### src/rtl/axis_mem_write_arbiter_if.sv
`default_nettype none
// ============================================================================
// Module   : axis_mem_write_arbiter_if
// Purpose  : AXI-Stream beat bundle (tdata/tstrb/tvalid/tlast/tready) used by
//            the write arbiter for both requester and memory-side ports.
// Revision : 1.0 - initial release
// ============================================================================
interface axis_mem_write_arbiter_if #(
    parameter int DATA_WIDTH = 32
);
    logic [DATA_WIDTH-1:0]   tdata;
    logic [DATA_WIDTH/8-1:0] tstrb;
    logic                    tvalid;
    logic                    tlast;
    logic                    tready;

    // Stream source: drives the payload, observes backpressure
    modport master (
        output tdata,
        output tstrb,
        output tvalid,
        output tlast,
        input  tready
    );

    // Stream sink: observes the payload, drives backpressure
    modport slave (
        input  tdata,
        input  tstrb,
        input  tvalid,
        input  tlast,
        output tready
    );
endinterface
`default_nettype wire

### src/rtl/axis_mem_write_arbiter.sv
`default_nettype none
// ============================================================================
// Module   : axis_mem_write_arbiter
// Purpose  : Two-requester, packet-locked, round-robin AXI-Stream write
//            arbiter. A grant is held until the packet's last beat; packets
//            longer than MAX_BEATS are cut with a forced tlast and flagged.
//            Completed packets are counted per requester.
// Revision : 1.0 - initial release
// ============================================================================
module axis_mem_write_arbiter #(
    parameter int DATA_WIDTH = 32,
    parameter int MAX_BEATS  = 4096,
    parameter int CNT_WIDTH  = 16
) (
    input  logic                     axis_aclk,
    input  logic                     axis_aresetn,
    axis_mem_write_arbiter_if.slave  s00_axis,
    axis_mem_write_arbiter_if.slave  s01_axis,
    axis_mem_write_arbiter_if.master m00_axis,
    output logic [CNT_WIDTH-1:0]     pkt_cnt0,
    output logic [CNT_WIDTH-1:0]     pkt_cnt1,
    output logic                     err_overrun
);
    localparam int STRB_WIDTH = DATA_WIDTH / 8;
    localparam int BEAT_WIDTH = $clog2(MAX_BEATS + 1);
    // Beat index at which tlast is forced regardless of the requester
    localparam logic [BEAT_WIDTH-1:0] LAST_BEAT = BEAT_WIDTH'(MAX_BEATS - 1);

    typedef enum logic [1:0] {
        IDLE = 2'd0,
        GNT0 = 2'd1,
        GNT1 = 2'd2
    } state_t;

    state_t                state_q, state_d;
    logic                  last_grant_q, last_grant_d;
    logic [BEAT_WIDTH-1:0] beat_cnt_q, beat_cnt_d;
    logic [CNT_WIDTH-1:0]  pkt_cnt0_q, pkt_cnt0_d;
    logic [CNT_WIDTH-1:0]  pkt_cnt1_q, pkt_cnt1_d;
    logic                  err_q, err_d;

    logic                  w_granted;
    logic                  w_sel1;
    logic [DATA_WIDTH-1:0] w_src_tdata;
    logic [STRB_WIDTH-1:0] w_src_tstrb;
    logic                  w_src_tvalid;
    logic                  w_src_tlast;
    logic                  w_force_last;
    logic                  w_m_tlast;
    logic                  w_beat;

    // Pick the currently granted requester's stream and detect a beat
    always_comb begin
        w_granted    = (state_q == GNT0) || (state_q == GNT1);
        w_sel1       = (state_q == GNT1);
        w_src_tdata  = w_sel1 ? s01_axis.tdata  : s00_axis.tdata;
        w_src_tstrb  = w_sel1 ? s01_axis.tstrb  : s00_axis.tstrb;
        w_src_tvalid = w_sel1 ? s01_axis.tvalid : s00_axis.tvalid;
        w_src_tlast  = w_sel1 ? s01_axis.tlast  : s00_axis.tlast;
        w_force_last = (beat_cnt_q == LAST_BEAT);
        w_m_tlast    = w_src_tlast | w_force_last;
        w_beat       = w_granted & w_src_tvalid & m00_axis.tready;
    end

    // Zero-latency passthrough while granted; everything quiet in IDLE
    always_comb begin
        m00_axis.tdata  = w_granted ? w_src_tdata : '0;
        m00_axis.tstrb  = w_granted ? w_src_tstrb : '0;
        m00_axis.tvalid = w_granted & w_src_tvalid;
        m00_axis.tlast  = w_granted & w_m_tlast;
        s00_axis.tready = (state_q == GNT0) & m00_axis.tready;
        s01_axis.tready = (state_q == GNT1) & m00_axis.tready;
    end

    // Next-state: arbitrate in IDLE, hold the grant until the (possibly forced) last beat
    always_comb begin
        state_d      = state_q;
        last_grant_d = last_grant_q;
        beat_cnt_d   = beat_cnt_q;
        pkt_cnt0_d   = pkt_cnt0_q;
        pkt_cnt1_d   = pkt_cnt1_q;
        err_d        = err_q;
        case (state_q)
            IDLE: begin
                // With both requesting, the one not served last wins
                if (s00_axis.tvalid && (!s01_axis.tvalid || last_grant_q)) begin
                    state_d      = GNT0;
                    last_grant_d = 1'b0;
                end else if (s01_axis.tvalid) begin
                    state_d      = GNT1;
                    last_grant_d = 1'b1;
                end
            end
            GNT0, GNT1: begin
                if (w_beat) begin
                    if (w_m_tlast) begin
                        state_d    = IDLE;
                        beat_cnt_d = '0;
                        if (w_sel1) begin
                            pkt_cnt1_d = pkt_cnt1_q + CNT_WIDTH'(1);
                        end else begin
                            pkt_cnt0_d = pkt_cnt0_q + CNT_WIDTH'(1);
                        end
                        // A length cut rather than a real end of packet
                        if (!w_src_tlast) begin
                            err_d = 1'b1;
                        end
                    end else begin
                        beat_cnt_d = beat_cnt_q + BEAT_WIDTH'(1);
                    end
                end
            end
            default: begin
                state_d    = IDLE;
                beat_cnt_d = '0;
            end
        endcase
    end

    // State and counter registers with asynchronous active-low reset
    always_ff @(posedge axis_aclk or negedge axis_aresetn) begin
        if (!axis_aresetn) begin
            state_q      <= IDLE;
            last_grant_q <= 1'b1;
            beat_cnt_q   <= '0;
            pkt_cnt0_q   <= '0;
            pkt_cnt1_q   <= '0;
            err_q        <= 1'b0;
        end else begin
            state_q      <= state_d;
            last_grant_q <= last_grant_d;
            beat_cnt_q   <= beat_cnt_d;
            pkt_cnt0_q   <= pkt_cnt0_d;
            pkt_cnt1_q   <= pkt_cnt1_d;
            err_q        <= err_d;
        end
    end

    assign pkt_cnt0    = pkt_cnt0_q;
    assign pkt_cnt1    = pkt_cnt1_q;
    assign err_overrun = err_q;

endmodule
`default_nettype wire

### src/flat_wrapper.sv
// flat-port wrapper written by rule: the top's interface ports become plain ports
module axis_mem_write_arbiter_flat 
#(
    parameter int DATA_WIDTH = 32,
    parameter int MAX_BEATS  = 4096,
    parameter int CNT_WIDTH  = 16
)
  (axis_aclk, axis_aresetn, pkt_cnt0, pkt_cnt1, err_overrun, s00_axis_tdata, s00_axis_tstrb, s00_axis_tvalid, s00_axis_tlast, s00_axis_tready, s01_axis_tdata, s01_axis_tstrb, s01_axis_tvalid, s01_axis_tlast, s01_axis_tready, m00_axis_tdata, m00_axis_tstrb, m00_axis_tvalid, m00_axis_tlast, m00_axis_tready);
  axis_mem_write_arbiter_if #(.DATA_WIDTH(DATA_WIDTH)) s00_axis_i ();
  axis_mem_write_arbiter_if #(.DATA_WIDTH(DATA_WIDTH)) s01_axis_i ();
  axis_mem_write_arbiter_if #(.DATA_WIDTH(DATA_WIDTH)) m00_axis_i ();
  input  logic axis_aclk;
  input  logic axis_aresetn;
  output logic [CNT_WIDTH-1:0] pkt_cnt0;
  output logic [CNT_WIDTH-1:0] pkt_cnt1;
  output logic err_overrun;
  input wire logic [$bits(s00_axis_i.tdata)-1:0] s00_axis_tdata;
  input wire logic [$bits(s00_axis_i.tstrb)-1:0] s00_axis_tstrb;
  input wire logic [$bits(s00_axis_i.tvalid)-1:0] s00_axis_tvalid;
  input wire logic [$bits(s00_axis_i.tlast)-1:0] s00_axis_tlast;
  output wire logic [$bits(s00_axis_i.tready)-1:0] s00_axis_tready;
  input wire logic [$bits(s01_axis_i.tdata)-1:0] s01_axis_tdata;
  input wire logic [$bits(s01_axis_i.tstrb)-1:0] s01_axis_tstrb;
  input wire logic [$bits(s01_axis_i.tvalid)-1:0] s01_axis_tvalid;
  input wire logic [$bits(s01_axis_i.tlast)-1:0] s01_axis_tlast;
  output wire logic [$bits(s01_axis_i.tready)-1:0] s01_axis_tready;
  output wire logic [$bits(m00_axis_i.tdata)-1:0] m00_axis_tdata;
  output wire logic [$bits(m00_axis_i.tstrb)-1:0] m00_axis_tstrb;
  output wire logic [$bits(m00_axis_i.tvalid)-1:0] m00_axis_tvalid;
  output wire logic [$bits(m00_axis_i.tlast)-1:0] m00_axis_tlast;
  input wire logic [$bits(m00_axis_i.tready)-1:0] m00_axis_tready;
  assign s00_axis_i.tdata = s00_axis_tdata;
  assign s00_axis_i.tstrb = s00_axis_tstrb;
  assign s00_axis_i.tvalid = s00_axis_tvalid;
  assign s00_axis_i.tlast = s00_axis_tlast;
  assign s00_axis_tready = s00_axis_i.tready;
  assign s01_axis_i.tdata = s01_axis_tdata;
  assign s01_axis_i.tstrb = s01_axis_tstrb;
  assign s01_axis_i.tvalid = s01_axis_tvalid;
  assign s01_axis_i.tlast = s01_axis_tlast;
  assign s01_axis_tready = s01_axis_i.tready;
  assign m00_axis_tdata = m00_axis_i.tdata;
  assign m00_axis_tstrb = m00_axis_i.tstrb;
  assign m00_axis_tvalid = m00_axis_i.tvalid;
  assign m00_axis_tlast = m00_axis_i.tlast;
  assign m00_axis_i.tready = m00_axis_tready;
  axis_mem_write_arbiter #(.DATA_WIDTH(DATA_WIDTH), .MAX_BEATS(MAX_BEATS), .CNT_WIDTH(CNT_WIDTH)) u_core (.axis_aclk(axis_aclk), .axis_aresetn(axis_aresetn), .s00_axis(s00_axis_i), .s01_axis(s01_axis_i), .m00_axis(m00_axis_i), .pkt_cnt0(pkt_cnt0), .pkt_cnt1(pkt_cnt1), .err_overrun(err_overrun));
endmodule
### config.mk
export PLATFORM = ihp-sg13g2
export DESIGN_NAME = axis_mem_write_arbiter_flat
export DESIGN_NICKNAME = d
export VERILOG_FILES = /design/src/rtl/axis_mem_write_arbiter_if.sv /design/src/rtl/axis_mem_write_arbiter.sv /design/src/flat_wrapper.sv
export SDC_FILE = /design/constraint.sdc
export NUM_CORES = 1
export LEC_CHECK = 0
export ABC_AREA = 0
export BUFFER_PORTS_ARGS = -buffer_cell sg13g2_buf_1
export CAP_MARGIN = 0
export CORE_MARGIN = 20
export CORE_UTILIZATION = 48
export DETAILED_ROUTE_END_ITERATION = 6
export HOLD_SLACK_MARGIN = 0.15
export PLACE_DENSITY = 0.82
export SYNTH_ARGS = -nofsm -noshare
export SYNTH_HDL_FRONTEND = slang
export SYNTH_SLANG_ARGS = --single-unit
### constraint.sdc
create_clock -name axis_aclk -period 3.84 [get_ports axis_aclk]
set_input_delay 0.384 -clock axis_aclk [delete_from_list [all_inputs] [get_ports axis_aclk]]
set_output_delay 0.384 -clock axis_aclk [all_outputs]
set_load 0.01 [all_outputs]
======== After elaboration in Yosys (flattened, before gate mapping) ========
Cells that the tools add are included.
cells by class
  multiplexer cells ....................... 16
  reductions and logical operators ........ 13
  bitwise operators ....................... 9
  equality and inequality tests ........... 6
  $add $sub $neg .......................... 3
operator list
  operator                                                           number
  32-bit two-way mux                                                 2
  16-bit by 1-bit adder with 16-bit output, second input constant    2
  13-bit two-way mux                                                 2
  13-bit case mux with 2 select lines                                1
  13-bit by 1-bit adder with 13-bit output, second input constant    1
  13-bit by 12-bit == test with 1-bit output, second input constant  1
  4-bit AND reduction                                                3
  2-bit two-way mux                                                  4
  4-bit two-way mux                                                  2
  1-bit AND                                                          5
  1-bit two-way mux                                                  4
  2-bit by 1-bit != test with 1-bit output, second input constant    2
  2-bit case mux with 2 select lines                                 1
  2-bit AND reduction                                                2
  3-bit by 2-bit != test with 1-bit output, second input constant    1
  1-bit inverter                                                     3
  3-bit AND reduction                                                1
  2-bit by 1-bit == test with 1-bit output, second input constant    1
  2-bit == test, second input constant                               1
  2-bit logical NOT                                                  1
  1-bit logical OR                                                   2
  2-bit nonzero test                                                 1
  2-bit OR reduction                                                 1
  1-bit logical AND                                                  1
  2 further kinds                                                    2
storage, ports and cells
  logic and storage cells ................. 53
  output and inout port bits .............. 73
  input bits .............................. 79
  register bits after elaboration ......... 49

======== Depth between registers and ports, before layout ========
Gate-level depths: netlist of the first run.
  word-level depth ........................ 6
  mapped depth ............................ 8

======== Worst setup path after synthesis of the first run ========
No wires, ideal clock.
  path kind ............................... flip-flop to output port
  start point ............................. reg u_core.beat_cnt_q[0]
  end point ............................... out m00_axis_tlast
  stages on the path, launching flop included .. 5
  path slack .............................. 2.420 ns
  arrival ................................. 1.036 ns
  buffers on the path ..................... 0
  cell sequence ........................... dfrbpq_1 -> nand4_1 -> nor4_1 -> nor2_2 -> nor2_1
on the way
  word-level cells in the longest chain between the ends .. 3
ends and longest elaborated chain
  what                                        line                           RTL
  from (decl)                                 axis_mem_write_arbiter.sv:37   logic [BEAT_WIDTH-1:0] beat_cnt_q, beat_cnt_d;
  from (signal assigned)                      axis_mem_write_arbiter.sv:132  beat_cnt_q <= beat_cnt_d;
  13-bit by 12-bit == test with 1-bit output  axis_mem_write_arbiter.sv:60   w_force_last = (beat_cnt_q == LAST_BEAT);
  1-bit bitwise OR                            axis_mem_write_arbiter.sv:61   w_m_tlast = w_src_tlast | w_force_last;
  1-bit AND                                   axis_mem_write_arbiter.sv:70   m00_axis.tlast = w_granted & w_m_tlast;
  to (decl)                                   flat_wrapper.sv:30             output wire logic [$bits(m00_axis_i.tlast)-1:0] m00_axis_tlast;
Every way passes these cells.

======== Final worst setup path of the first run ========
  start point ............................. reg u_core.beat_cnt_q[3]
  end point ............................... out m00_axis_tlast
Same word-level chain as after synthesis.

==> results.yml, run 1 <==
power_and_ir_drop:
  power.total_w: 0.001535
  power_density_mw_per_mm2: 239.2
  p_switching_w: 0.0004739
  p_sw_share_pct: 30.87
  p_clk_share_pct: 13.2
  ir_drop_mv: 2.745
  p_seq_share_pct: 53.4
  leakagePower_nw: 256.1
  comb_power_share_pct: 33.4
  power.internal_w: 0.001061
die:
  chipWidth_um: 143.2
  core_area_mm2: 0.01010
  start_util_pct: 50.65
  die_h_um: 143.2
  ios: 152
  rows: 26
  fp.dieArea_mm2: 0.02051
  tap_cells: 0
clock_network:
  clock_latency_ns: 0.23
  htreeDepth: 3
  clock_sinks: 49
  cts_tree: "built"
  cts_buffer_depth: 2
  cts_buffers: 9
  root_buffer: "buf_4"
  post-cts-setup-buffers: 0
  postCtsHoldBufs: 0
  ctsResizeCount: 0
  clk_pin_slew_ns: 0.05
critical_path:
  cp.required_ns: 3.46
  crit_slowest_cell: "nor4_1"
  crit_fanout: 8
  cp.arrival_ns: 1.59
  crit_chain: "nand4_1, nor4_1, nor2_2, nor2_1, buf_1"
  start_kind: "register"
  crit_type: "register to output port"
  max_stage_delay_ns: 0.42
  ff2ff_setup_slack_ns: 2.15
  end_kind: "output port"
detailed_routing:
  drtPass1Iterations: 4
  finalWirelength_mm: 13.04
  antenna_left: 0
  metal2_length_mm: 7.224
  post-route-drc-count: 0
  avgRoutedWirePerCell_um: 25.67
  dr_total_vias: 3003
  drt-vias-per-instance: 5.911
  metal4WireLength_um: 685
  drtIter0Drc: 154
  wl_metal3_mm: 5.117
logic_synthesis:
  synth_common_cells: "inv_1 (50), dfrbpq_1 (49), a22oi_1 (43), xnor2_1 (25), nand2_1 (24)"
  yosysTopAreaCell: "dfrbpq_1"
  synth_cell_type_count: 30
  syn_nets: 412
  avgSynthCellArea_um2: 15.35
  synth_warnings: 1
  seq_area_frac_synth_pct: 46.96
  netlist_area_mm2: 0.005113
  netlist.area_leader.share_pct: 46.96
  synth_seq_cells: 49
  synth_cells: 333
  ys.flop_type: "dfrbpq_1"
  ys_top_cells_by_area: "dfrbpq_1 (47%), a22oi_1 (9.1%), xnor2_1 (7.1%)"
  yosysMostFrequentCell: "inv_1"
sta:
  timing.final.crit_share_pct: 51.33
  maxSlewViolCount: 0
  hold_slack_ns: 0.2735
  fmax_mhz: 507.4
  maxSlewHeadroom_pct: 84.87
  finalHoldViolCount: 0
  fin_setup_tns_ns: 0
  worstMarginPinSlew_ns: 0.3793
  period_needed_ns: 1.971
  worst_clock_skew_ns: 0.008056
  drv_fanout: 0
  rsz0062_at_grt: "no"
  setup_viol: 0
cells_and_area:
  finalInstanceArea_mm2: 0.006419
  nets: 582
  multi_input_area_mm2: 0.002308
  seqCellArea_mm2: 0.002400
  area_growth_pct: 25.55
  postLayoutCoreUtil_pct: 63.59
  fillers: 533
  diodes: 0
  drive_gt1_share_pct: 2.756
run_status:
  status: "finished clean"
min_path:
  hold_class: "register to register"
flow_run:
  cap_viol_max_count: 0
grt:
  grt_max_degree: 9
  grt_overflow: 0
  globalRouteTotalUtil_pct: 8.583
  grt_pass1_wl_mm: 19.31
  antenna_found_initial: 0
  first_global_vias: 2902
placed_design:
  place_congestion: 0.4906
  post_dp_cell_area_mm2: 0.006251
  detailed_place_hpwl_mm: 11.12
  io_buffers: 151
cell usage in the layout (no fill, tap or decap), drive strengths merged:
cell,count
buf,184
inv,57
dfrbpq,49
a22oi,43
xnor2,25
nand2,24
nand4,18
nor2,17
nand3,14
nor3,13
o21ai,10
a21oi,10
xor2,7
nor4,7
nor2b,5
nand3b,5
and2,5
a21o,4
mux2,3
or2,3
nand2b,2
or4,1
and4,1
and3,1
path summary, 6_finish.rpt:
| check | startpoint | to | depth (start not counted) |
|---|---|---|---|
| worst min-delay path | u_core.beat_cnt_q[12]$_DFFE_PN0P_ | u_core.beat_cnt_q[12]$_DFFE_PN0P_ | 1 |
| max in group asynchronous | axis_aresetn | u_core.pkt_cnt1[4]$_DFFE_PN0P_ | 4 |
| worst max register to register | u_core.beat_cnt_q[3]$_DFFE_PN0P_ | u_core.pkt_cnt0[15]$_DFFE_PN0P_ | 5 |
| min in group asynchronous | axis_aresetn | u_core.pkt_cnt0[15]$_DFFE_PN0P_ | 1 |
| worst max-delay path | u_core.beat_cnt_q[3]$_DFFE_PN0P_ | m00_axis_tlast | 5 |
| worst min register to register | u_core.beat_cnt_q[12]$_DFFE_PN0P_ | u_core.beat_cnt_q[12]$_DFFE_PN0P_ | 1 |
routing by layer:
layer   track usage [%]  vias up  share of wire, %
Metal5                0        -              0.11
Metal4           0.2306        6               5.3
Metal3            12.22      109                39
Metal2            23.24     1354                55
Metal1                -     1534                 -
cell families (layout without fill, tap and decap cells):
| logic type | after synthesis | count (layout) | share of synthesized area [%] |
|---|---|---|---|
| and+or+nand+nor | 116 | 116 | 21.09 |
| AOI/OAI and AO/OA | 67 | 67 | 13.88 |
| buffers and inverters | 66 | 241 | 7.916 |
| DFF | 49 | 49 | 46.96 |
| xor gates and xnor gates | 32 | 32 | 9.087 |
| muxes | 3 | 3 | 1.065 |
registers in the layout, summed over array words and instances, names as in the netlist:
| name | cells |
|---|---|
| u_core.beat_cnt_q | 13 |
| u_core.err_overrun | 1 |
| u_core.last_grant_q | 1 |
| u_core.pkt_cnt0 | 16 |
| u_core.pkt_cnt1 | 16 |
| u_core.state_q | 2 |
final cells by class:
cell class	instances	area share, %
clock buffers	9	2.035
inverters	50	4.240
flip-flops and latches	49	37.39
multi-input cells	218	35.95
repair buffers	175	19.79
clock inverters	7	0.5936
metrics by stage:
stage	cells	worst slack (ns)
after detailed placement	492	2.109
final	508	1.869
after global placement	492	2.190
after floorplan	333	2.420
after global routing	508	1.678
after CTS	508	1.851
critical path: cells and delay by family (launching register included):
family	cells	cell delay [ns]
simple gates	4	0.98
flops	1	0.26
buf+inv	1	0.12
power groups by stage:
| stage | Clock, W | Combinational [W] | Sequential, W |
|---|---|---|---|
| 6_report | 0.000202 | 0.000513 | 0.000820 |
| 5_1_grt | 0.000227 | 0.000570 | 0.000825 |
| 4_1_cts | 0.000209 | 0.000516 | 0.000819 |
| 3_5_place_dp | 0 | 0.000514 | 0.000829 |
| 3_3_place_gp | 0 | 0.000503 | 0.000824 |
| 2_1_floorplan | 0 | 0.000311 | 0.000822 |
No activity file was read; power rests on OpenSTA's default activity.
==> run 2: changes to the inputs <==
CORE_UTILIZATION = 44   (was 48)
PLACE_DENSITY = 0.79   (was 0.82)
clock period = 1.66 ns   (was 3.84 ns; I/O delays follow)
==> results.yml, run 2 (same netlist as run 1, synthesis figures left out) <==
cells_and_area:
  diodes: 0
  nets: 591
  area_growth_pct: 27.29
  postLayoutCoreUtil_pct: 59.31
  layout_commonest_cell: "buf_1"
  final_cell_mix: "buf_1 (178), inv_1 (57), dfrbpq_1 (46)"
  drive_gt1_share_pct: 4.836
  fillers: 611
clock_network:
  clock_sinks: 49
  htreeDepth: 3
  clock_latency_ns: 0.23
  cts_buffers: 9
  cts_buffer_depth: 2
  clk_pin_slew_ns: 0.05
  cts_tree: "built"
  postCtsHoldBufs: 0
  root_buffer: "buf_4"
sta:
  drv_fanout: 0
  worst_clock_skew_ns: 0.007199
  timing.final.crit_share_pct: 93.19
  maxSlewHeadroom_pct: 86.95
  hold_slack_ns: 0.2119
  fin_setup_tns_ns: 0
  fmax_mhz: 646.4
  maxSlewViolCount: 0
  period_needed_ns: 1.547
  finalHoldViolCount: 0
  setup_viol: 0
  fin_ws_ns: 0.1130
  rsz0062_at_grt: "no"
  worstMarginPinSlew_ns: 0.3272
grt:
  antenna_found_initial: 0
  first_global_vias: 2866
  grt_max_degree: 9
  grt_pass1_wl_mm: 19.81
  grt_overflow: 0
  globalRouteTotalUtil_pct: 8.174
detailed_routing:
  finalWirelength_mm: 13.52
  dr_total_vias: 3012
  drtPass1Iterations: 4
  avgRoutedWirePerCell_um: 26.15
  drt-vias-per-instance: 5.826
  antenna_left: 0
  post-route-drc-count: 0
  drtIter0Drc: 143
critical_path:
  end_kind: "register"
  crit_type: "register to register"
  cp.arrival_ns: 1.65
  cp.required_ns: 1.77
  start_kind: "register"
  crit_fanout: 6
power_and_ir_drop:
  power.total_w: 0.003619
  ir_drop_mv: 6.486
  leakagePower_nw: 305.7
  power_density_mw_per_mm2: 556.1
run_status:
  status: "finished clean"
die:
  die_h_um: 147.8
  fp.dieArea_mm2: 0.02184
  core_area_mm2: 0.01097
  tap_cells: 0
  start_util_pct: 46.59
  ios: 152
  rows: 27
  chipWidth_um: 147.8
placed_design:
  dp_slack_ns: 0.1698
  io_buffers: 151
  place_congestion: 0.5556
  detailed_place_hpwl_mm: 11.39
flow_run:
  cap_viol_max_count: 0
min_path:
  hold_class: "input port to register"
==> run 2: cell types whose count changed in the layout (fill, tap and decap cells not counted), sizes merged <==
cell / delta
buf: +9
==> run 2: worst max-delay path: stages (launching register included) <==
cell,delay [ns]
dfrbpq_1,0.24
nand4_1,0.18
buf_1,0.10
or4_1,0.29
a21oi_2,0.15
buf_1,0.16
nand4_1,0.17
xnor2_1,0.13
==> run 2: routing by layer <==
metal,GRT usage [%],up-vias,wire [µm]
Metal4,0.1710,2,706
Metal3,11.01,106,4975
Metal5,0,-,2
Metal1,-,1554,-
Metal2,23.09,1350,7832
==> run 2: power by group <==
| group | internal (W) | switching [W] |
|---|---|---|
| combinational | 0.000484 | 0.000749 |
| sequential | 0.00179 | 0.000119 |
| clock | 0.000213 | 0.000264 |
==> run 2: final timing paths <==
path | from | endpoint | slack [ns] | cells past startpoint
setup / recovery | u_core.beat_cnt_q[2]$_DFFE_PN0P_ | u_core.pkt_cnt1[14]$_DFFE_PN0P_ | 0.11 | 7
hold / removal | m00_axis_tready | u_core.beat_cnt_q[11]$_DFFE_PN0P_ | 0.21 | 3
setup reg to reg | u_core.beat_cnt_q[2]$_DFFE_PN0P_ | u_core.pkt_cnt1[14]$_DFFE_PN0P_ | 0.11 | 7
hold reg to reg | u_core.beat_cnt_q[12]$_DFFE_PN0P_ | u_core.beat_cnt_q[12]$_DFFE_PN0P_ | 0.28 | 1
max in group asynchronous | axis_aresetn | u_core.beat_cnt_q[11]$_DFFE_PN0P_ | 0.94 | 3
min in group asynchronous | axis_aresetn | u_core.pkt_cnt0[9]$_DFFE_PN0P_ | 0.22 | 1
==> run 2: through the flow <==
step,cell area [µm²],cells
after floorplan,5113,333
after global placement,6310,500
after detailed placement,6310,500
after CTS,6479,516
after global routing,6508,517
final,6508,517
==> run 2: layout make-up <==
type                            count  area, µm²  share of cell area [%]
Sequential cell                    49       2406                   36.97
Clock inverter                      7      38.10                  0.5854
Multi-Input combinational cell    218       2315                   35.57
Inverter                           50      272.2                   4.182
Clock buffer                        9      130.6                   2.007
Timing Repair Buffer              184       1346                   20.69
==> run 2: timing repair <==
item                       in CTS  in global routing
setup buffers                   0                  1
setup endpoints to repair       0                 22
resized for setup               0                 10
==> run 3: changes to the inputs <==
clock period = 1.3 ns   (was 1.66 ns; I/O delays follow)
==> results.yml, run 3 (same netlist as run 1, synthesis figures left out) <==
cells_and_area:
  drive_gt1_share_pct: 11.59
  final_cell_mix: "buf_1 (191), inv_1 (57), dfrbpq_1 (44)"
  area_growth_pct: 36.80
  finalInstanceArea_mm2: 0.006995
  layout_commonest_cell: "buf_1"
  final_cells: 552
  diodes: 0
  nets: 626
clock_network:
  clk_pin_slew_ns: 0.05
  clock_latency_ns: 0.24
  cts_buffer_depth: 2
  root_buffer: "buf_4"
  cts_tree: "built"
  htreeDepth: 3
  clock_sinks: 49
  cts_buffers: 9
die:
  core_area_mm2: 0.01097
  rows: 27
  tap_cells: 0
  die_h_um: 147.8
  ios: 152
  chipWidth_um: 147.8
  start_util_pct: 46.59
  fp.dieArea_mm2: 0.02184
power_and_ir_drop:
  p_seq_share_pct: 48.4
  comb_power_share_pct: 39.2
  p_clk_share_pct: 12.4
  p_sw_share_pct: 30.79
  ir_drop_mv: 9.083
  power_density_mw_per_mm2: 700.8
  leakagePower_nw: 284.6
  power.total_w: 0.004902
  power.internal_w: 0.003392
  p_switching_w: 0.001509
critical_path:
  crit_type: "register to register"
  end_kind: "register"
  ff2ff_setup_slack_ns: 0.02
  r2r-end: "u_core.pkt_cnt1[3]$_DFFE_PN0P_"
  rr_worst_depth: 7
  rr_startpoint: "u_core.beat_cnt_q[0]$_DFFE_PN0P_"
  crit_fanout: 4
  crit_slowest_cell: "or4_1"
  cp.required_ns: 1.42
  crit_chain: "nand4_1, or4_1, buf_2, a21oi_2, buf_2, nand4_1, xnor2_1"
  start_kind: "register"
  max_stage_delay_ns: 0.24
  cp.arrival_ns: 1.40
grt:
  grt_overflow: 0
  antenna_found_initial: 0
  grt_max_degree: 9
  first_global_vias: 2948
  grt_pass1_wl_mm: 19.95
  globalRouteTotalUtil_pct: 8.271
sta:
  drv_fanout: 0
  setup_viol: 0
  fin_ws_ns: 0.01860
  rsz0062_at_grt: "yes"
  hold_slack_ns: 0.1690
  finalHoldViolCount: 0
  worst_clock_skew_ns: 0.006195
  worstMarginPinSlew_ns: 0.2314
  maxSlewViolCount: 0
  maxSlewHeadroom_pct: 90.77
  fmax_mhz: 780.4
  timing.final.crit_share_pct: 98.57
  period_needed_ns: 1.281
detailed_routing:
  avgRoutedWirePerCell_um: 24.78
  drt-vias-per-instance: 5.627
  finalWirelength_mm: 13.68
  antenna_left: 0
  drtIter0Drc: 179
  post-route-drc-count: 0
  dr_total_vias: 3106
  drtPass1Iterations: 4
min_path:
  hold_depth: 3
  hold_class: "input port to register"
  worstHoldStart: "s00_axis_tvalid"
  hold_end: "u_core.state_q[0]$_DFFE_PN0P_"
placed_design:
  dp_slack_ns: -0.02061
  dp_cells: 518
  io_buffers: 151
  detailed_place_hpwl_mm: 11.36
  place_congestion: 0.5583
  post_dp_cell_area_mm2: 0.006506
flow_run:
  cap_viol_max_count: 0
run_status:
  status: "finished clean"
-- run 3: cell count changes in the layout (fill, tap and decap cells not counted), moves of 3 or more --
cell    change
buf_8       +5
nor4_2      +5
buf_2      +14
buf_1      +13
nor4_1      -5
buf_4       +3
nor2_2      +3
nor2_1      -3
-- run 3: routing by layer --
layer / track usage (%) / part of all wire [%] / up-vias / wire length, µm
Metal1: - / - / 1627 / -
Metal5: 0 / 0 / - / 0
Metal2: 23.04 / 58 / 1371 / 7873
Metal4: 0.2565 / 5.7 / 0 / 786
Metal3: 11.32 / 37 / 108 / 5016
-- run 3: how the worst max path moves through the flow --
stage / cells after the start / startpoint / end
after floorplan: 7 / u_core.beat_cnt_q[7]$_DFFE_PN0P_ / u_core.pkt_cnt0[14]$_DFFE_PN0P_
after global placement: 7 / u_core.beat_cnt_q[6]$_DFFE_PN0P_ / u_core.state_q[1]$_DFFE_PN0P_
after detailed placement: 6 / u_core.beat_cnt_q[6]$_DFFE_PN0P_ / u_core.pkt_cnt0[8]$_DFFE_PN0P_
after CTS: 6 / u_core.beat_cnt_q[7]$_DFFE_PN0P_ / m00_axis_tlast
after global routing: 6 / u_core.beat_cnt_q[0]$_DFFE_PN0P_ / m00_axis_tlast
final: 7 / u_core.beat_cnt_q[0]$_DFFE_PN0P_ / u_core.pkt_cnt1[3]$_DFFE_PN0P_
-- run 3: cell type report --
| cell class | instances | area [µm²] |
|---|---|---|
| clock inverters | 7 | 38.10 |
| clock buffers | 9 | 130.6 |
| flip-flops and latches | 49 | 2410 |
| fillers | 571 | 3979 |
| repair buffers | 219 | 1729 |
| multi-input cells | 218 | 2415 |
| inverters | 50 | 272.2 |
-- run 3: power groups by stage --
stage               sequential, W  clock, W  combinational [W]
detailed placement        0.00240         0            0.00167
floorplan                 0.00244         0           0.000927
CTS                       0.00237  0.000621            0.00172
finish                    0.00237  0.000607            0.00192
global route              0.00239  0.000666            0.00210
global placement          0.00239         0            0.00163
-- run 3: timing repair --
action	in CTS	in global routing
hold buffers	0	0
pin swaps	4	22
setup buffers	2	16
gates cloned	0	0
endpoints found under the setup margin	43	64
resized for setup	16	30
-- run 3: critical path: cells and delay by family (launching register included) --
family                    cells  cell delay [ns]
xor gates and xnor gates      1             0.11
buffers and inverters         2             0.23
DFF                           1             0.20
and+or+nand+nor               3             0.53
AOI/OAI and AO/OA             1             0.09
-- run 3: per-stage QoR --
step | util (%) | setup TNS [ns]
5_1_grt | 63.74 | -0.6278
3_3_place_gp | 59.29 | 0
6_report | 63.74 | 0
2_1_floorplan | - | -0.03439
4_1_cts | 61.24 | -0.01383
3_5_place_dp | 59.29 | -0.05298
